--- src/rtl/cipher_load_sequencer.sv ---
// Load sequencer for the lightweight cipher core: captures one plaintext block and key per
// request, serialises them as DATAW-bit words, holds the core for WAIT_CYC cycles, then
// pulses save. Optional feature macro: CIPHER_KEY_REUSE_EN (honour key_keep to skip the key load).
module cipher_load_sequencer #(
  parameter int unsigned DATAW    = 10,
  parameter int unsigned DWORDS   = 2,
  parameter int unsigned KWORDS   = 4,
  parameter int unsigned WAIT_CYC = 31
) (
  input  logic                     clk,
  input  logic                     rst_n,
  input  logic                     income,
  input  logic                     key_keep,
  input  logic [DWORDS*DATAW-1:0]  Data,
  input  logic [KWORDS*DATAW-1:0]  Key,
  output logic                     in_ready,
  output logic [DATAW-1:0]         keyout,
  output logic [DATAW-1:0]         dataout,
  output logic                     kctr,
  output logic                     dctr,
  output logic                     save,
  output logic                     set,
  output logic                     lfsrset
);

  localparam int unsigned MaxCnt  = (KWORDS > WAIT_CYC) ? KWORDS : WAIT_CYC;
  localparam int unsigned CntW    = $clog2(MaxCnt + 1);
  localparam int unsigned DataOff = KWORDS - DWORDS;

  localparam logic [CntW-1:0] KLast    = CntW'(KWORDS - 1);
  localparam logic [CntW-1:0] DLast    = CntW'(DWORDS - 1);
  localparam logic [CntW-1:0] WaitLast = CntW'(WAIT_CYC - 1);

  localparam logic [1:0] StIdle = 2'd0;
  localparam logic [1:0] StLoad = 2'd1;
  localparam logic [1:0] StWait = 2'd2;

  logic [1:0]              state_q, state_d;
  logic [CntW-1:0]         cnt_q, cnt_d;
  logic [DWORDS*DATAW-1:0] data_q, data_d;
  logic [KWORDS*DATAW-1:0] key_q, key_d;
  logic                    reuse_q, reuse_d;
  logic                    in_ready_q, in_ready_d;
  logic [DATAW-1:0]        keyout_q, keyout_d;
  logic [DATAW-1:0]        dataout_q, dataout_d;
  logic                    kctr_q, kctr_d;
  logic                    dctr_q, dctr_d;
  logic                    save_q, save_d;
  logic                    set_q, set_d;
  logic                    lfsrset_q, lfsrset_d;

  logic accept;
  logic reuse_req;

  assign accept = income & in_ready_q;

`ifdef CIPHER_KEY_REUSE_EN
  logic kvalid_q, kvalid_d;
  // A key may only be reused once a full key has actually reached the core.
  assign reuse_req = key_keep & kvalid_q;
`else
  logic unused_key_keep;
  assign unused_key_keep = key_keep;
  assign reuse_req       = 1'b0;
`endif

  // Next-state, capture and registered-output logic.
  always_comb begin
    logic                    start;
    logic                    drive;
    logic                    ld_reuse;
    int unsigned             idx;
    logic [DWORDS*DATAW-1:0] src_data;
    logic [KWORDS*DATAW-1:0] src_key;

    state_d    = state_q;
    cnt_d      = cnt_q;
    data_d     = data_q;
    key_d      = key_q;
    reuse_d    = reuse_q;
    in_ready_d = 1'b0;
    keyout_d   = keyout_q;
    dataout_d  = dataout_q;
    kctr_d     = 1'b0;
    dctr_d     = 1'b0;
    save_d     = 1'b0;
    set_d      = 1'b0;
    lfsrset_d  = 1'b1;
`ifdef CIPHER_KEY_REUSE_EN
    kvalid_d   = kvalid_q;
`endif
    start    = 1'b0;
    drive    = 1'b0;
    ld_reuse = reuse_q;
    idx      = 0;
    src_data = data_q;
    src_key  = key_q;

    case (state_q)
      StIdle: begin
        set_d      = 1'b1;
        in_ready_d = 1'b1;
        start      = accept;
      end
      StLoad: begin
        if (cnt_q == (reuse_q ? DLast : KLast)) begin
          state_d    = StWait;
          cnt_d      = '0;
          lfsrset_d  = 1'b0;
          in_ready_d = (WAIT_CYC == 1);
`ifdef CIPHER_KEY_REUSE_EN
          if (!reuse_q) kvalid_d = 1'b1;
`endif
        end else begin
          cnt_d = cnt_q + CntW'(1);
          drive = 1'b1;
          idx   = 32'(cnt_q) + 32'd1;
        end
      end
      StWait: begin
        lfsrset_d = 1'b0;
        if (cnt_q == WaitLast) begin
          save_d    = 1'b1;
          lfsrset_d = 1'b1;
          cnt_d     = '0;
          if (accept) begin
            start = 1'b1;
          end else begin
            state_d    = StIdle;
            set_d      = 1'b1;
            in_ready_d = 1'b1;
          end
        end else begin
          cnt_d      = cnt_q + CntW'(1);
          in_ready_d = (cnt_q + CntW'(1) == WaitLast);
        end
      end
      default: state_d = StIdle;
    endcase

    // Word 0 comes straight from the inputs since the capture registers fill on this edge.
    if (start) begin
      state_d    = StLoad;
      cnt_d      = '0;
      data_d     = Data;
      reuse_d    = reuse_req;
      if (!reuse_req) key_d = Key;
      src_data   = Data;
      src_key    = Key;
      ld_reuse   = reuse_req;
      idx        = 0;
      drive      = 1'b1;
      set_d      = 1'b0;
      in_ready_d = 1'b0;
      lfsrset_d  = 1'b1;
    end

    // Data words line up with the last DWORDS key words; on reuse only data is sent.
    if (drive) begin
      if (ld_reuse) begin
        dctr_d    = 1'b1;
        dataout_d = src_data[idx*DATAW +: DATAW];
      end else begin
        kctr_d   = 1'b1;
        keyout_d = src_key[idx*DATAW +: DATAW];
        if (idx >= DataOff) begin
          dctr_d    = 1'b1;
          dataout_d = src_data[(idx-DataOff)*DATAW +: DATAW];
        end
      end
    end
  end

  // State and output registers; reset discards any captured block.
  always_ff @(posedge clk or negedge rst_n) begin
    if (!rst_n) begin
      state_q    <= StIdle;
      cnt_q      <= '0;
      data_q     <= '0;
      key_q      <= '0;
      reuse_q    <= 1'b0;
      in_ready_q <= 1'b1;
      keyout_q   <= '0;
      dataout_q  <= '0;
      kctr_q     <= 1'b0;
      dctr_q     <= 1'b0;
      save_q     <= 1'b0;
      set_q      <= 1'b1;
      lfsrset_q  <= 1'b1;
`ifdef CIPHER_KEY_REUSE_EN
      kvalid_q   <= 1'b0;
`endif
    end else begin
      state_q    <= state_d;
      cnt_q      <= cnt_d;
      data_q     <= data_d;
      key_q      <= key_d;
      reuse_q    <= reuse_d;
      in_ready_q <= in_ready_d;
      keyout_q   <= keyout_d;
      dataout_q  <= dataout_d;
      kctr_q     <= kctr_d;
      dctr_q     <= dctr_d;
      save_q     <= save_d;
      set_q      <= set_d;
      lfsrset_q  <= lfsrset_d;
`ifdef CIPHER_KEY_REUSE_EN
      kvalid_q   <= kvalid_d;
`endif
    end
  end

  assign in_ready = in_ready_q;
  assign keyout   = keyout_q;
  assign dataout  = dataout_q;
  assign kctr     = kctr_q;
  assign dctr     = dctr_q;
  assign save     = save_q;
  assign set      = set_q;
  assign lfsrset  = lfsrset_q;

endmodule

--- config.mk ---
export PLATFORM = asap7
export DESIGN_NAME = cipher_load_sequencer
export DESIGN_NICKNAME = d
export VERILOG_FILES = /design/src/rtl/cipher_load_sequencer.sv
export SDC_FILE = /design/constraint.sdc
export NUM_CORES = 1
export LEC_CHECK = 0
export BUFFER_PORTS_ARGS = -buffer_cell BUFx2_ASAP7_75t_R
export CAP_MARGIN = 15
export CORE_ASPECT_RATIO = 1.4
export CORE_MARGIN = 3
export CORE_UTILIZATION = 30
export CORNER = BC
export CTS_CLUSTER_DIAMETER = 8
export DETAILED_ROUTE_END_ITERATION = 8
export SLEW_MARGIN = 10
export SYNTH_ARGS = -nofsm -noshare
export SYNTH_HDL_FRONTEND = slang
export SYNTH_SLANG_ARGS = --single-unit
--- constraint.sdc ---
# times in ps, capacitances in fF
create_clock -name clk -period 330 [get_ports clk]
set_input_delay 66 -clock clk [delete_from_list [all_inputs] [get_ports clk]]
set_output_delay 66 -clock clk [all_outputs]
set_load 2 [all_outputs]
--- asap7_excerpts/config.mk ---
# From asap7/config.mk (excerpt)
# A value set with ?= is a default, which the design's own settings replace.
export DONT_USE_CELLS          = *x1p*_ASAP7* *xp*_ASAP7*
export DONT_USE_CELLS          += SDF* ICG*
export IO_PLACER_H             ?= M4
export IO_PLACER_V             ?= M5
export PLACE_DENSITY ?= 0.60
export MIN_ROUTING_LAYER       ?= M2
export MIN_CLK_ROUTING_LAYER   ?= M4
export MAX_ROUTING_LAYER       ?= M7
--- asap7_excerpts/tech.lef ---
# From asap7/lef/asap7_tech_1x_201209.lef (excerpt)
LAYER M1
  TYPE ROUTING ;
  DIRECTION VERTICAL ;
  PITCH 0.036 ;
  WIDTH 0.018 ;
END M1
LAYER M2
  TYPE ROUTING ;
  DIRECTION HORIZONTAL ;
  WIDTH 0.018 ;
  PITCH 0.045 0.036 ;
END M2
LAYER M3
  TYPE ROUTING ;
  DIRECTION VERTICAL ;
  PITCH 0.036 ;
  WIDTH 0.018 ;
END M3
LAYER M4
  TYPE ROUTING ;
  DIRECTION HORIZONTAL ;
  PITCH 0.048 ;
  WIDTH 0.024 ;
END M4
LAYER M5
  TYPE ROUTING ;
  DIRECTION VERTICAL ;
  PITCH 0.048 ;
  WIDTH 0.024 ;
END M5
LAYER M6
  TYPE ROUTING ;
  DIRECTION HORIZONTAL ;
  PITCH 0.064 ;
  WIDTH 0.032 ;
END M6
LAYER M7
  TYPE ROUTING ;
  DIRECTION VERTICAL ;
  PITCH 0.064 ;
  WIDTH 0.032 ;
  TYPE ROUTING ;
  DIRECTION VERTICAL ;
END M7
# From asap7/lef/asap7sc7p5t_28_R_1x_220121a.lef (excerpt)
SITE asap7sc7p5t
  CLASS CORE ;
  SIZE 0.054 BY 0.270 ;
END asap7sc7p5t
--- asap7_excerpts/setRC.tcl ---
# From asap7/setRC.tcl (excerpt)
# kohm/um and fF/um, for estimates until the routed wires are extracted.
set_layer_rc -layer M2 -resistance 4.62311E-02 -capacitance 1.84542E-01
set_layer_rc -layer M3 -resistance 3.63251E-02 -capacitance 1.53955E-01
set_layer_rc -layer M4 -resistance 2.03083E-02 -capacitance 1.89434E-01
set_layer_rc -layer M5 -resistance 1.93005E-02 -capacitance 1.71593E-01
set_layer_rc -layer M6 -resistance 1.18619E-02 -capacitance 1.76146E-01
set_layer_rc -layer M7 -resistance 1.25311E-02 -capacitance 1.47030E-01
set_wire_rc -signal -resistance 3.23151E-02 -capacitance 1.73323E-01
set_wire_rc -clock -resistance 5.13971E-02 -capacitance 1.44549E-01
--- asap7_excerpts/cells.lib ---
/* An excerpt, not the whole library; the values are those that the flow read. Cells: for some kinds
   of gate, the type with the most total area after synthesis of run 1. Some cells of the worst
   setup path after synthesis of run 1 are included. Some of that path's arcs have their delay
   table, with only the index points near the path's slews and loads. Where several tables fit an
   arc's edges, the slowest sets its delay; tables that set no delay on this path are left out. The
   other tables are samples, cut to their first index points. Units and nominal conditions, the same
   in each file, are given once. Everything else is left out. */
/* asap7/lib/NLDM/asap7sc7p5t_AO_RVT_FF_nldm_211120.lib.gz */
library (asap7sc7p5t_AO_RVT_FF_nldm_211120) {
  delay_model : table_lookup;
  capacitive_load_unit (1,ff);
  leakage_power_unit : "1pW";
  time_unit : "1ps";
  voltage_unit : "1V";
  nom_temperature : 0;
  nom_voltage : 0.77;
  operating_conditions (PVT_0P77V_0C) {
    process : 1;
    temperature : 0;
    voltage : 0.77;
  }
  lu_table_template (delay_template_7x7_x1) {
    variable_1 : input_net_transition;
    variable_2 : total_output_net_capacitance;
  }
  cell (AO21x1_ASAP7_75t_R) {
    area : 0.08748;
    leakage_power () {
      value : 82.0151;
    }
    pin (Y) {
      direction : output;
      function : "(A1 * A2) + (B)";
      max_capacitance : 46.08;
    }
    pin (A1) {
      direction : input;
      capacitance : 0.620008;
      rise_capacitance : 0.620008;
      fall_capacitance : 0.611597;
    }
    pin (A2) {
      direction : input;
      capacitance : 0.634173;
      rise_capacitance : 0.634173;
      fall_capacitance : 0.634001;
    }
    pin (B) {
      direction : input;
      capacitance : 0.634463;
      rise_capacitance : 0.626818;
      fall_capacitance : 0.634463;
    }
  }
  cell (AO221x2_ASAP7_75t_R) {
    area : 0.16038;
    pin (Y) {
      direction : output;
      function : "(A1 * A2) + (B1 * B2) + (C)";
      max_capacitance : 92.16;
      timing () {
        related_pin : "C";
        timing_sense : positive_unate;
        timing_type : combinational;
        when : "(A1 * !A2 * !B1 * !B2)";
        cell_rise (delay_template_7x7_x1) {
          index_1 ("5, 10, 20");
          index_2 ("1.44, 2.88, 5.76");
          values ( \
            "15.7891, 18.2479, 22.4939", \
            "17.3737, 19.8283, 24.1346", \
            "20.392, 22.8311, 27.071" \
          );
        }
      }
    }
    pin (A1) {
      direction : input;
      capacitance : 0.523944;
      rise_capacitance : 0.516695;
      fall_capacitance : 0.523944;
    }
    pin (A2) {
      direction : input;
      capacitance : 0.489429;
      rise_capacitance : 0.487333;
      fall_capacitance : 0.489429;
    }
    pin (B1) {
      direction : input;
      capacitance : 0.570629;
      rise_capacitance : 0.570541;
      fall_capacitance : 0.570629;
    }
    pin (B2) {
      direction : input;
      capacitance : 0.537131;
      rise_capacitance : 0.537131;
      fall_capacitance : 0.532441;
    }
    pin (C) {
      direction : input;
      capacitance : 0.533998;
      rise_capacitance : 0.526702;
      fall_capacitance : 0.533998;
    }
  }
}
/* asap7/lib/NLDM/asap7sc7p5t_OA_RVT_FF_nldm_211120.lib.gz */
library (asap7sc7p5t_OA_RVT_FF_nldm_211120) {
  cell (OA21x2_ASAP7_75t_R) {
    area : 0.10206;
    leakage_power () {
      value : 118.393;
    }
    pin (Y) {
      direction : output;
      function : "(A1 * B) + (A2 * B)";
      max_capacitance : 92.16;
    }
    pin (A1) {
      direction : input;
      capacitance : 0.618357;
      rise_capacitance : 0.61012;
      fall_capacitance : 0.618357;
    }
    pin (A2) {
      direction : input;
      capacitance : 0.64849;
      rise_capacitance : 0.64849;
      fall_capacitance : 0.648421;
    }
    pin (B) {
      direction : input;
      capacitance : 0.636321;
      rise_capacitance : 0.636321;
      fall_capacitance : 0.629252;
    }
  }
}
/* asap7/lib/NLDM/asap7sc7p5t_SIMPLE_RVT_FF_nldm_211120.lib.gz */
library (asap7sc7p5t_SIMPLE_RVT_FF_nldm_250407) {
  lu_table_template (delay_template_7x7) {
    variable_1 : input_net_transition;
    variable_2 : total_output_net_capacitance;
  }
  cell (AND4x1_ASAP7_75t_R) {
    area : 0.10206;
    pin (Y) {
      direction : output;
      function : "(A * B * C * D)";
      max_capacitance : 46.08;
      timing () {
        related_pin : "B";
        timing_sense : positive_unate;
        timing_type : combinational;
        cell_rise (delay_template_7x7) {
          index_1 ("10, 20, 40, 80");
          index_2 ("0.72, 1.44, 2.88");
          values ( \
            "21.2481, 24.134, 28.9659", \
            "23.2168, 26.0965, 30.9288", \
            "26.3191, 29.2817, 34.2178", \
            "30.9595, 33.9873, 38.9708" \
          );
        }
      }
    }
    pin (A) {
      direction : input;
      capacitance : 0.65759;
      rise_capacitance : 0.656388;
      fall_capacitance : 0.65759;
    }
    pin (B) {
      direction : input;
      capacitance : 0.613859;
      rise_capacitance : 0.613859;
      fall_capacitance : 0.603316;
    }
    pin (C) {
      direction : input;
      capacitance : 0.612111;
      rise_capacitance : 0.612111;
      fall_capacitance : 0.600632;
    }
    pin (D) {
      direction : input;
      capacitance : 0.630056;
      rise_capacitance : 0.630056;
      fall_capacitance : 0.617848;
    }
  }
  cell (FAx1_ASAP7_75t_R) {
    area : 0.20412;
    pin (CON) {
      direction : output;
      function : "(!A * !B) + (!A * !CI) + (!B * !CI)";
      max_capacitance : 46.08;
    }
    pin (SN) {
      direction : output;
      function : "(A * B * !CI) + (A * !B * CI) + (!A * B * CI) + (!A * !B * !CI)";
      max_capacitance : 46.08;
      timing () {
        related_pin : "B";
        timing_sense : non_unate;
        timing_type : combinational;
        cell_fall (delay_template_7x7) {
          index_1 ("10, 20");
          index_2 ("2.88, 5.76");
          values ( \
            "54.5155, 89.7752", \
            "57.5141, 92.8292" \
          );
        }
      }
    }
    pin (A) {
      direction : input;
      capacitance : 2.04328;
      rise_capacitance : 2.04328;
      fall_capacitance : 2.0414;
    }
    pin (B) {
      direction : input;
      capacitance : 2.24198;
      rise_capacitance : 2.23871;
      fall_capacitance : 2.24198;
    }
    pin (CI) {
      direction : input;
      capacitance : 1.65129;
      rise_capacitance : 1.64904;
      fall_capacitance : 1.65129;
    }
  }
  cell (OR4x2_ASAP7_75t_R) {
    area : 0.11664;
    pin (Y) {
      direction : output;
      function : "(A) + (B) + (C) + (D)";
      max_capacitance : 92.16;
      timing () {
        related_pin : "B";
        timing_sense : positive_unate;
        timing_type : combinational;
        cell_fall (delay_template_7x7) {
          index_1 ("5, 10, 20, 40");
          index_2 ("2.88, 5.76");
          values ( \
            "33.1507, 38.3997", \
            "34.1029, 39.3493", \
            "36.2135, 41.4584", \
            "40.6596, 45.8911" \
          );
        }
      }
    }
    pin (A) {
      direction : input;
      capacitance : 0.656953;
      rise_capacitance : 0.656953;
      fall_capacitance : 0.655805;
    }
    pin (B) {
      direction : input;
      capacitance : 0.61397;
      rise_capacitance : 0.602273;
      fall_capacitance : 0.61397;
    }
    pin (C) {
      direction : input;
      capacitance : 0.611683;
      rise_capacitance : 0.599487;
      fall_capacitance : 0.611683;
    }
    pin (D) {
      direction : input;
      capacitance : 0.629715;
      rise_capacitance : 0.616013;
      fall_capacitance : 0.629715;
    }
  }
}
/* asap7/lib/NLDM/asap7sc7p5t_SEQ_RVT_FF_nldm_220123.lib */
library (asap7sc7p5t_SEQ_RVT_FF_nldm_220123) {
  lu_table_template (delay_template_7x7) {
    variable_1 : input_net_transition;
    variable_2 : total_output_net_capacitance;
  }
  power_lut_template (passive_power_template_7x1) {
    variable_1 : input_transition_time;
  }
  cell (DFFASRHQNx1_ASAP7_75t_R) {
    area : 0.37908;
    leakage_power () {
      value : 190.671;
    }
    pin (QN) {
      direction : output;
      function : "IQN";
      max_capacitance : 46.08;
      timing () {
        related_pin : "CLK";
        timing_sense : non_unate;
        timing_type : rising_edge;
        cell_fall (delay_template_7x7) {
          index_1 ("5, 10, 20");
          index_2 ("0.72, 1.44");
          values ( \
            "36.5224, 40.4407", \
            "38.0546, 41.9779", \
            "40.8568, 44.7739" \
          );
        }
      }
    }
    pin (CLK) {
      direction : input;
      capacitance : 0.503152;
      rise_capacitance : 0.503152;
      fall_capacitance : 0.502958;
      internal_power () {
        when : "(!D * !RESETN * !SETN * !QN)";
        rise_power (passive_power_template_7x1) {
          index_1 ("5, 10, 20");
          values ( \
            "0.3345, 0.32966, 0.324972" \
          );
        }
      }
    }
    pin (D) {
      direction : input;
      capacitance : 0.623429;
      rise_capacitance : 0.623429;
      fall_capacitance : 0.620511;
    }
    pin (RESETN) {
      direction : input;
      capacitance : 0.802909;
      rise_capacitance : 0.802909;
      fall_capacitance : 0.800303;
    }
    pin (SETN) {
      direction : input;
      capacitance : 1.16446;
      rise_capacitance : 1.16211;
      fall_capacitance : 1.16446;
    }
    ff (IQN,IQNN) {
      clear : "!SETN";
      clocked_on : "CLK";
      next_state : "!D";
      preset : "!RESETN";
    }
  }
}
Yosys cells after proc, flatten, opt, wreduce, memory -nomap -nowiden
Index checks and enable logic that the tools add are counted.

Bitwise operators: 2. Equality and inequality tests: 9. Shifts and indexed selects: 3. Magnitude comparators: 1. Mux-type cells: 40. Add/sub/neg operators: 3. $mul: 2. Reduce and logical (&&, ||, !) cells: 6.

Operator list (number): $shiftx 20x33->10 (2); $mul 32x3->31 const B (2); $mux 40 (1); $shiftx 40x33->10 (1); $ge 32x2->1 const B (1); $mux 32 (1); $sub 32x2->32 const B (1); $mux 10 (2); $mux 20 (1); $mux 1 (19); $mux 5 (3); $mux 6 (2); $eq 5x5->1 const B (2); $mux 2 (5); $pmux 5 s2 (1); $ne 3x3->1 const B (3); $pmux 1 s2 (4); $add 5x1->6 const B (1); $pmux 2 s3 (1); $add 5x1->5 const B (1); $eq 5x2->1 (1); $reduce_and 2->1 (2); $reduce_and 4->1 (1); $reduce_bool 3->1 (1); other kinds (7) (7).

Output and inout port bits: 26. Register bits after elaboration: 94. Input port bits: 64.

Depth between registers and ports, before layout
Gate-level depths: netlist of run 1.

Depth after elaboration: 10. Depth in mapped cells: 15.

Least setup slack after synthesis of run 1
No wires, ideal clock.

Path type: reg2reg. Start point: register cnt_q[1]. End point: register dataout_q[1], in the netlist dataout[1]. Required time: 315.2 ps. Arrival time: 345.3 ps. Setup time: 14.8 ps. Stages on the path, launching flop included: 12. Slack: -30.2 ps. Path through: DFFASRHQNx1 > BUFx6f > OR4x2 > XOR2x2 > XNOR2x1 > OR2x2 > FAx1 > AOI211x1 > AND4x1 > BUFx3 > OA21x2 > AO221x2.

Cells in the longest elaborated chain, start to end: 9.

RTL lines: start, declared (RTL line 39) `logic [CntW-1:0] cnt_q, cnt_d;`; start signal, assigned (RTL line 195) `cnt_q <= cnt_d;`; $add 5x1->6, or another cell as far along (RTL line 117) `idx = 32'(cnt_q) + 32'd1;`; $mux 6 or $mux 1 (tied branches) (RTL line 106, 122); $mux 6 or $pmux 1 s2 (tied branches) (RTL line 99) `case (state_q)`; $mux 32 (RTL line 142) `if (start) begin`; $sub 32x2->32 (RTL line 168) `dataout_d = src_data[(idx-DataOff)*DATAW +: DATAW];`; $mul 32x3->31 (RTL line 168); $shiftx 20x33->10 (RTL line 168); $mux 10 (RTL line 166) `if (idx >= DataOff) begin`; $mux 10; end signal, assigned (RTL line 201) `dataout_q <= dataout_d;`; end, declared (RTL line 45) `logic [DATAW-1:0] dataout_q, dataout_d;`.

Parallel ways exist; a longest one is shown, timed or not. The select of a mux whose other input is x is not followed. A chain may end at the register's enable or synchronous reset.

Worst setup path in the final report of run 1
Same ends and word-level chain as after synthesis.

Use of the excerpt's cells after synthesis of run 1
Instances and area: DFFASRHQNx1 (number 94, area 35.634 um^2); AO21x1 (number 84, area 7.348 um^2); OA21x2 (number 70, area 7.144 um^2); AND4x1 (number 25, area 2.552 um^2); FAx1 (number 1, area 0.204 um^2); AO221x2 (number 1, area 0.160 um^2); OR4x2 (number 1, area 0.117 um^2); types not in the excerpt (42) (number 626, area 62.942 um^2); total (number 902, area 116.101 um^2).

Slew, load and delay along the worst setup path after synthesis of run 1
No wires, ideal clock.

Path type: reg2reg. Clock arrival at the launching flip-flop: 0.0 ps.

Arc by arc: DFFASRHQNx1 (pins CLK to QN, transitions rise to fall, input transition 0.0 ps, fanout 1, load 1.33 fF, cell delay 38.3 ps); BUFx6f (pins A to Y, transitions fall to fall, input transition 18.3 ps, fanout 6, load 8.27 fF, cell delay 18.8 ps); OR4x2 (pins B to Y, transitions fall to fall, input transition 10.7 ps, fanout 4, load 3.43 fF, cell delay 35.2 ps); XOR2x2 (pins B to Y, transitions fall to rise, input transition 17.5 ps, fanout 8, load 9.64 fF, cell delay 40.1 ps); XNOR2x1 (pins A to Y, transitions rise to rise, input transition 32.8 ps, fanout 2, load 1.14 fF, cell delay 21.5 ps); OR2x2 (pins B to Y, transitions rise to rise, input transition 18.5 ps, fanout 1, load 2.24 fF, cell delay 18.7 ps); FAx1 (pins B to SN, transitions rise to fall, input transition 10.5 ps, fanout 5, load 4.38 fF, cell delay 73.0 ps); AOI211x1 (pins A1 to Y, transitions fall to rise, input transition 67.7 ps, fanout 4, load 2.49 fF, cell delay 24.9 ps); AND4x1 (pins B to Y, transitions rise to rise, input transition 34.8 ps, fanout 1, load 0.69 fF, cell delay 25.4 ps); BUFx3 (pins A to Y, transitions rise to rise, input transition 10.7 ps, fanout 10, load 6.05 fF, cell delay 18.1 ps); OA21x2 (pins B to Y, transitions rise to rise, input transition 15.3 ps, fanout 1, load 0.53 fF, cell delay 16.5 ps); AO221x2 (pins C to Y, transitions rise to rise, input transition 6.2 ps, fanout 1, load 0.62 fF, cell delay 14.8 ps).

Arrival time: 345.3 ps. Required time: 315.2 ps. Slack: -30.2 ps.

==> results of run 1 <==
## layout make-up
type                            instances  area, um^2  share of cell area (%)
Clock buffer                            9        1.57                    1.12
Clock inverter                          7        1.65                    1.17
Inverter                               71        3.15                    2.24
Multi-Input combinational cell        656        71.2                    50.6
Sequential cell                        94        35.6                    25.4
Tap cell                              170        4.96                    3.53
Tie cell                               94        4.11                    2.93
Timing Repair Buffer                  207        18.3                    13.0
## worst max-delay path by stage
stage | from | slack (ps) | to
after floorplan | cnt_q[1] | -29 | dataout[1]
after global routing | cnt_q[1] | -12 | dataout[1]
final | cnt_q[1] | -3 | dataout[1]
after CTS | cnt_q[1] | -4 | dataout[1]
after global placement | cnt_q[1] | -10 | keyout[2]
after detailed placement | cnt_q[1] | -11 | keyout[2]
## critical path: cells and delay by family (launching register included)
family	cells	cell delay, ps
AOI/OAI and AO/OA	4	69
adders and majority gates	1	23
buffers and inverters	1	17
DFF	1	58
xor gates and xnor gates	2	37
and+or+nand+nor	5	115
## cells by family after synthesis
kind of cell,synth area share (%)
other,0.0377
DFF,30.7
xor gates and xnor gates,2.27
AOI/OAI and AO/OA,35.1
and+or+nand+nor,23.1
adders and majority gates,0.176
buffers and inverters,8.64
## power breakdown
| group | internal, uW | total (uW) | leakage, uW | switching, uW |
|---|---|---|---|---|
| logic | 1710 | 3390 | 0.0672 | 1670 |
| registers | 716 | 849 | 0.0112 | 133 |
| clock network | 145 | 341 | 0.00208 | 195 |
## layer usage
layer / GRT usage (%) / vias up
M7: 0 / -
M6: 0 / 0
M5: 2.91 / 4
M4: 1.51 / 88
M3: 13.4 / 492
M2: 11.9 / 5416
M1: - / 3612
## through the flow
stage	total power [uW]	area [um^2]	setup TNS [ps]	instances	util [%]
after floorplan	3580	120	-366	995	-
after global placement	4140	135	-52.1	1276	35.5
after detailed placement	4160	135	-67.0	1276	35.5
after CTS	4520	139	-8.36	1295	36.5
after global routing	4730	141	-95.6	1308	36.9
final	4570	141	-5.15	1308	36.9
## registers in the layout, indices dropped and copies added, names as in the netlist
name      cells
cnt_q         5
data_q       20
dataout      10
dctr          1
in_ready      1
kctr          1
key_q        40
keyout       10
lfsrset       1
reuse_q       1
save          1
set           1
state_q       2
## timing repair
| action | in CTS | in global routing |
|---|---|---|
| setup buffers | 2 | 11 |
| gates resized for setup | 8 | 13 |
| endpoints found under the setup margin | 16 | 19 |
| cloned | 1 | 2 |
| pin swaps | 10 | 9 |
## synthesized netlist by cell type (2+ instances only)
| cell | instances |
|---|---|
| AO211x2 | 6 |
| OR4x1 | 10 |
| INVx1 | 69 |
| OR2x2 | 16 |
| XOR2x2 | 4 |
| AO31x2 | 3 |
| OA211x2 | 61 |
| OAI21x1 | 28 |
| XNOR2x2 | 7 |
| AO21x2 | 4 |
| AO221x1 | 17 |
| OR3x2 | 2 |
| AND4x1 | 25 |
| AND2x2 | 53 |
| OA22x2 | 3 |
| OAI22x1 | 5 |
| XNOR2x1 | 4 |
| AND5x1 | 3 |
| NAND2x2 | 3 |
| AND3x1 | 46 |
| NOR3x1 | 2 |
| BUFx2 | 55 |
| NAND2x1 | 50 |
| OA31x2 | 2 |
| AOI211x1 | 14 |
| OA21x2 | 70 |
| NOR2x1 | 32 |
| BUFx3 | 19 |
| BUFx12f | 2 |
| BUFx6f | 4 |
| OA33x2 | 2 |
| DFFASRHQNx1 | 94 |
| AO21x1 | 84 |
| AO32x1 | 5 |
| AO22x1 | 5 |
| AOI21x1 | 26 |
| OR3x1 | 44 |
| AOI221x1 | 9 |
| INVx2 | 2 |
| NAND3x1 | 3 |
==> summary.md, run 1 <==
| Metric | Value |
|---|---|
| Clock transition at path regs | `17 ps` |
| Worst-path cell chain | `XNOR2x1 -> OR4x1 -> AND2x4 -> XNOR2x1 -> OR2x2 -> FAx1 -> AND3x1 -> OA21x2 -> AO31x2 -> AND4x1 -> BUFx6f -> OA21x2 -> AO221x2` |
| Clock Latency Late Sink | `about 46 ps` |
| CTS tree | `done` |
| Layout cell share with drive strength beyond 1 | `42.0%` |
| Crit path max-delay cell type | `DFFASRHQNx1` |
| Rel. slew slack | `57.7%` |
| VDD IR max | `9.46 mV` |
| Register area share after synthesis | `30.7%` |
| Core area | `380 um^2` |
| Worst path required time | `around 360 ps` |
| Clock Sinks | `94` |
| Static Leak | `approximately 0.08 uW` |
| Hold Crit Start | `Key[2]` |
| Worst R2R End | `dataout[1]` |
| Hold Path End | `key_q[2]` |
| Worst Reg-to-Reg Cells | `13` |
| Peak Freq | `between 3 and 4 GHz` |
| Clk Tree Root Cell | `BUFx8` |
| Area grow syn2layout | `21.1%` |
| GPL Wtd Cong | `0.574` |
| # DRC | `0` |
| Worst setup margin | `-2.94 ps` |
| Ports | `90` |
| Yosys warning total | `1` |
| DR WL M3 | `between 1500 and 2000 um` |
| Post-Route WL | `around 3500 um` |
| Filler cells | `approximately 1.9k` |
| Fin. Hold Viols | `0` |
| Clock Skews | `roughly 3.6 ps` |
| Gr usage total | `6.15%` |
| Arr. time, crit path | `~360 ps` |
| DR WL/cell | `2.64 um` |
| Tightest Hold Check Type | `in -> reg` |
| Syn_area_per_cell | `approximately 0.13 um^2` |
| Final Cycle Share | `101%` |
| Pwr dens | `about 33000 nW/um^2` |
| 1st-pass router iterations | `4` |
| Mapped Cells | `902` |
| Die height | `between 20 and 30 um` |
| Number of global-route vias before repair | `8754` |
| Post-DP HPWL | `about 2800 um` |
| Htree depth | `3` |
| Area leader, netlist | `DFFASRHQNx1` |
| Critical Path End Type | `flop` |
| DR iter-0 viols | `approximately 240` |
| Fraction of registers with async set/reset | `between 90% and 100%` |
| Slew Limit Fails | `0` |
| Post-Syn Area | `116 um^2` |
| Worst reg2reg setup slack | `-3 ps` |
| Min Hold Slack | `around 34 ps` |
| Period minus WS final | `~330 ps` |
| Dpl ws | `-11.2 ps` |
| Overflow after GRT | `0` |
| M4 routed WL | `around 250 um` |
| CP Launch Type | `flop` |
| Post-DRT Antenna Nets | `0` |
| Die area | `about 660 um^2` |
| Hold Buf Count CTS | `0` |
| Synth top area share | `30.7%` |
| Post-synthesis register bit count | `between 90 and 100` |
| Nets | `around 1.2k` |
| Initial Util | `a little under a third` |
| Run status | `complete, but fails checks` |
| Worst reg2reg startpoint | `cnt_q[1]` |
| Worst Tran Pin Value | `approximately 140 ps` |
| Failing checks | `setup timing` |
| RSZ-0062 raised after global routing | `yes` |
| Via count | `just under 10k` |
| First-pass GRT wire length | `a little over 5000 um` |
| CTS Buffer Depth | `2` |
| # diodes | `0` |
| Width of the die | `about 23 um` |
| Max-cap violations | `0` |
| Highest-count cells in the layout ignoring fill and taps | `BUFx3, DFFASRHQNx1, TIEHIx1` |
| CP peak stage delay | `between 50 and 60 ps` |
| Largest net degree at the start of global routing | `44` |
| Port-buffer cells | `88` |
| Yosys cell types | `between 40 and 50` |
| Num CTS Buffers | `9` |
| Most common flop cell mapped by yosys | `DFFASRHQNx1` |
| Top post-synthesis cells by area | `DFFASRHQNx1, AO21x1, OA21x2, OA211x2, AND2x2` |
| Peak fanout along the critical path | `5` |
| M2 Wirelength | `about 1200 um` |
| WS Path Type | `reg -> reg` |
| Rows | `85` |
| Setup violators final | `2` |
| Post-DR vias/cell | `between 7 and 8` |
| Hold Path Depth | `3` |
Note: power is estimated with default switching activity, not from simulation.
==> run 2: changes to the inputs <==
Settings changed: ABC_CLOCK_PERIOD_IN_PS set to 390, SLEW_MARGIN 10 to 5.
Clock period 330 ps to 390 ps, I/O delays scaled along.
==> run 2 against run 1 <==
Compared with the run above: the run now ends clean; maximum frequency fell by 12%; clock skew rose by 1.4 ps; power fell by 20%; hold slack improved by 7.7 ps; non-clock buffer count fell by 76; critical path type unchanged; largest cell class unchanged.
==> summary.md, run 2 (synthesis results as in run 1) <==
| Metric | Value |
|---|---|
| Peak Freq | `2.65 GHz` |
| # diodes | `0` |
| Final Cycle Share | `96.9%` |
| # DRC | `0` |
| Rows | `85` |
| Post-DP HPWL | `~2600 um` |
| Pwr dens | `roughly 28000 nW/um^2` |
| GPL Wtd Cong | `roughly 0.57` |
| Area occupied by multi-input gates | `approximately 70 um^2` |
| Biggest regs | `key_q x40, data_q x20` |
| Worst path required time | `between 400 and 500 ps` |
| Rel. slew slack | `60.2%` |
| Core area | `about 380 um^2` |
| Placed Cells | `approximately 1.2k` |
| Ports | `90` |
| Via count | `between 9k and 10k` |
| Filler cells | `between 1.5k and 2k` |
| Min Hold Slack | `a little over 40 ps` |
| Setup violators final | `0` |
| Tightest Hold Check Type | `reg -> reg` |
| Highest-count cells in the layout ignoring fill and taps | `DFFASRHQNx1, TIEHIx1, BUFx2` |
| Post-DR vias/cell | `~7.7` |
| Storage cell area | `roughly 36 um^2` |
| Layout Cells excl Fill | `around 1.2k` |
| Clock Sinks | `94` |
| Worst-path cell chain | `BUFx3 -> XOR2x2 -> AND3x1 -> NAND2x1 -> FAx1 -> AND3x1 -> OA21x2 -> AO31x2 -> AND4x1 -> OA21x2 -> AO221x2` |
| CTS Buffer Depth | `2` |
| Peak fanout along the critical path | `10` |
| WP buf/inv | `1` |
| Clock Skews | `4.96 ps` |
| Arr. time, crit path | `around 410 ps` |
| Crit path max-delay cell type | `DFFASRHQNx1` |
| Critical Path End Type | `flop` |
| Clock transition at path regs | `around 16 ps` |
| CTS tree | `done` |
| DR WL/cell | `between 2 and 3 um` |
| Crit path max-delay family | `simple AND/OR/NAND/NOR gates` |
| Width of the die | `between 20 and 25 um` |
| CP peak stage delay | `a little over 60 ps` |
| Fin util | `between 30% and 40%` |
| Largest register by flop count | `key_q` |
| First-pass GRT wire length | `between 4000 and 5000 um` |
| Clock Latency Late Sink | `roughly 47 ps` |
| Slew Limit Fails | `0` |
| Gr usage total | `between 5 and 6%` |
| Worst setup margin | `between 10 and 15 ps` |
| Critical path startpoint | `cnt_q[1]` |
| Clk Tree Root Cell | `BUFx8` |
| Num CTS Buffers | `9` |
| Initial Util | `about 30%` |
| Largest net degree at the start of global routing | `74` |
| DR iter-0 viols | `253` |
| Area grow syn2layout | `13.0%` |
| Setup bufs post-CTS | `0` |
| Run status | `completed` |
| Static Leak | `a little over 0.07 uW` |
| Period minus WS final | `378 ps` |
| Htree depth | `3` |
| Post-DRT Antenna Nets | `0` |
| Max FFs per register | `40` |
| Layout cell share with drive strength beyond 1 | `37.0%` |
| Overflow after GRT | `0` |
| 1st-pass router iterations | `4` |
| Nets | `1121` |
| Fin. Hold Viols | `0` |
| Die height | `around 29 um` |
| VDD IR max | `8.03 mV` |
| Post-Route WL | `3380 um` |
| Number of global-route vias before repair | `8311` |
| Worst Tran Pin Value | `about 130 ps` |
| RSZ-0062 raised after global routing | `no` |
| Worst reg2reg setup slack | `~12 ps` |
| CP Launch Type | `flop` |
| Worst reg2reg startpoint | `cnt_q[1]` |
| Max-cap violations | `0` |
| Port-buffer cells | `slightly below 90` |
| Fin Setup TNS | `0 ps` |
| Dpl ws | `15.7 ps` |
| Die area | `662 um^2` |
| Hold Crit Start | `data_q[13]` |
| WS Path Type | `reg -> reg` |
==> run 2: changes by cell type in the layout (fill, tap and decap cells not counted), sizes merged <==
cell,before,now
BUF,216,143
CKINVDC,4,0
NOR2,33,32
==> run 2: report_power, final <==
part / switching (uW) / internal [uW]
sequential: 118 / 607
clock: 138 / 148
combinational: 1360 / 1270
==> run 2: timing repair <==
item / 4_1_cts / 5_1_grt
resized for setup: 0 / 1
setup endpoints to repair: 0 / 1
hold buffers: 0 / 0
==> run 2: path summary, 6_finish.rpt <==
| path | to | cells past startpoint |
|---|---|---|
| hold reg to reg | data_q[13] | 1 |
| min in group asynchronous | cnt_q[4] | 1 |
| hold / removal | data_q[13] | 1 |
| max in group asynchronous | key_q[1] | 2 |
| setup / recovery | dataout[1] | 11 |
| setup reg to reg | dataout[1] | 11 |
==> run 2: final cells by class <==
class	instances	share of cell area [%]
Clock buffer	12	1.61
Clock inverter	3	0.222
Sequential cell	94	27.1
Tie cell	94	3.13
Inverter	71	2.40
Timing Repair Buffer	131	8.02
Multi-Input combinational cell	655	53.7
Tap cell	170	3.78
==> run 2: metal layers <==
layer	vias to the layer above	part of all wire, %	global-route usage [%]	wire [um]
M3	518	52	12.8	1770
M7	-	0	0	0
M5	2	5.9	2.88	198
M6	0	0	0	0
M1	3456	-	-	-
M4	92	7.0	1.43	238
M2	5409	35	11.8	1170
==> run 2: worst register-to-register path: stages, from the launching register on <==
cell	delay (ps)
DFFASRHQNx1	62
BUFx3	31
XOR2x2	35
AND3x1	35
NAND2x1	21
FAx1	28
AND3x1	29
OA21x2	20
AO31x2	23
AND4x1	45
OA21x2	22
AO221x2	15
==> run 2: through the flow <==
stage,instance area [um^2],power [uW]
after floorplan,120,3030
after global placement,129,3330
after detailed placement,129,3340
after CTS,131,3630
after global routing,131,3760
final,131,3640
==> run 3: changes to the inputs <==
Settings changed: CORE_ASPECT_RATIO 1.4 to 1.2.
==> run 3 against run 2 <==
Compared with the run above: clock-buffer cell count fell by 2; combinational power barely moved; register-to-register slack improved by 9 ps; die area fell by 0.36%; non-clock buffer count rose by 8; global-route usage fell by 0.23 points; sequential share of layout area rose by 0.079 points; via count fell by 3.1%; setup slack improved by 9.2 ps.
==> summary.md, run 3 (synthesis results as in run 1) <==
| Metric | Value |
|---|---|
| Run status | `completed` |
| VDD IR max | `roughly 4.5 mV` |
| Worst setup margin | `21.5 ps` |
| Post-DP HPWL | `approximately 2600 um` |
| Period minus WS final | `between 300 and 400 ps` |
| Initial Util | `a little under a third` |
| CP peak stage delay | `~60 ps` |
| Setup violators final | `0` |
| Peak fanout along the critical path | `50` |
| Seq pwr share | `around a fifth` |
| Gr usage total | `between 5 and 6%` |
| Static Leak | `a little over 0.07 uW` |
| Setup bufs post-CTS | `2` |
| Fin util | `between 30 and 40%` |
| Htree depth | `3` |
| Post-DR vias/cell | `7.51` |
| Area grow syn2layout | `12.7%` |
| Dpl ws | `0.551 ps` |
| Hold Buf Count CTS | `0` |
| Rel. slew slack | `between 60% and 70%` |
| Clock Skews | `approximately 4.7 ps` |
| Worst Reg-to-Reg Cells | `10` |
| GPL Wtd Cong | `between 0.5 and 0.6` |
| Clock transition at path regs | `between 20 and 25 ps` |
| Num CTS Buffers | `9` |
| Worst Tran Pin Value | `126 ps` |
| Fin. Hold Viols | `0` |
| Max-cap violations | `0` |
| Critical Path End Type | `flop` |
| Width of the die | `24.0 um` |
| Area occupied by multi-input gates | `70.5 um^2` |
| Number of global-route vias before repair | `around 8.1k` |
| NetSw | `around 1600 uW` |
| Critical path startpoint | `cnt_q[0]` |
| Largest register by flop count | `key_q` |
| Slew Limit Fails | `0` |
| Die area | `around 660 um^2` |
| Worst reg2reg startpoint | `cnt_q[0]` |
| Sw Share | `between 40% and 50%` |
| Worst-path cell chain | `BUFx3 -> INVx1 -> BUFx3 -> OR3x2 -> BUFx6f -> OA211x2 -> OR3x1 -> OA211x2 -> AO221x1 -> AO221x1` |
| Worst path depth | `10` |
| WS Path Type | `reg -> reg` |
| Largest net degree at the start of global routing | `51` |
| DR iter-0 viols | `258` |
| Tightest Hold Check Type | `in -> async` |
| Worst path required time | `between 400 and 500 ps` |
| Overflow after GRT | `0` |
| CTS tree | `done` |
| Clock Latency Late Sink | `about 53 ps` |
| # diodes | `0` |
| Pwr dens | `around 27000 nW/um^2` |
| Final Cycle Share | `~94%` |
| Fin Setup TNS | `0 ps` |
| Arr. time, crit path | `a little over 400 ps` |
| Crit path max-delay family | `compound AO/OA/AOI/OAI gates` |
| First-pass GRT wire length | `between 4000 and 5000 um` |
| Core area | `about 380 um^2` |
| 1st-pass router iterations | `4` |
| Clock power share | `6.1%` |
| Nets | `1129` |
| Via count | `around 9.2k` |
| Highest-count cells in the layout ignoring fill and taps | `DFFASRHQNx1, TIEHIx1, BUFx2` |
| Storage cell area | `around 36 um^2` |
| Post-DRT Antenna Nets | `0` |
| Rows | `just under 80` |
| RSZ-0062 raised after global routing | `no` |
| Ports | `90` |
| DR WL/cell | `~2.7 um` |
| Clk Tree Root Cell | `BUFx4` |
| WP buf/inv | `4` |
| Die height | `between 20 and 30 um` |
| Post-Route WL | `3240 um` |
| Biggest regs | `key_q x40, data_q x20` |
| Filler cells | `1934` |
| CTS Buffer Depth | `2` |
| Max FFs per register | `40` |
| CP Launch Type | `flop` |
| # resized after CTS | `0` |
| Min Hold Slack | `roughly 35 ps` |
| Port-buffer cells | `88` |
| Crit path max-delay cell type | `DFFASRHQNx1` |
| Combinational Power Share | `between 70% and 80%` |
| # DRC | `0` |
| P_int | `about 2000 uW` |
| Layout cell share with drive strength beyond 1 | `~37%` |
| Clock Sinks | `between 90 and 100` |
| Peak Freq | `roughly 2.7 GHz` |
==> run 3: cell types whose count changed in the layout (fill, tap and decap cells not counted) <==
cell    delta
BUFx3      +4
INVx3      +1
BUFx6f     +4
INVx2      -1
BUFx8      -9
BUFx12     -1
INVx1      +1
BUFx2      -1
BUFx4      +9
==> run 3: layer usage <==
metal  routed length [um]  GRT usage, %
M7                      0             0
M6                      0             0
M5                    194          2.77
M4                    295          1.59
M3                   1440          10.4
M2                   1310          13.5
==> run 3: final cells by class <==
cell class	count	share of cell area, %
flip-flops and latches	94	27.2
multi-input cells	655	53.8
clock inverters	4	0.279
clock buffers	10	0.880
well taps	156	3.48
inverters	71	2.40
repair buffers	139	8.76
tie cells	94	3.14
==> run 3: power groups by stage <==
stage,registers (uW),logic (uW),clock network [uW]
after floorplan,710,2320,0
after global placement,728,2610,0
after detailed placement,729,2620,0
after CTS,717,2630,219
after global routing,727,2740,231
final,717,2620,216
==> run 3: stage by stage <==
stage	power [uW]	area, um^2	std cells
floorplan	3030	120	995
global placement	3340	129	1207
detailed placement	3350	129	1207
CTS	3560	131	1223
global route	3700	131	1223
finish	3560	131	1223
==> run 3: final timing paths <==
check	endpoint	slack, ps
min in group clk	data_q[18]	38
max in group asynchronous	lfsrset	263
hold reg to reg	data_q[13]	42
setup / recovery	keyout[8]	21
setup reg to reg	keyout[8]	21
hold / removal	data_q[6]	35
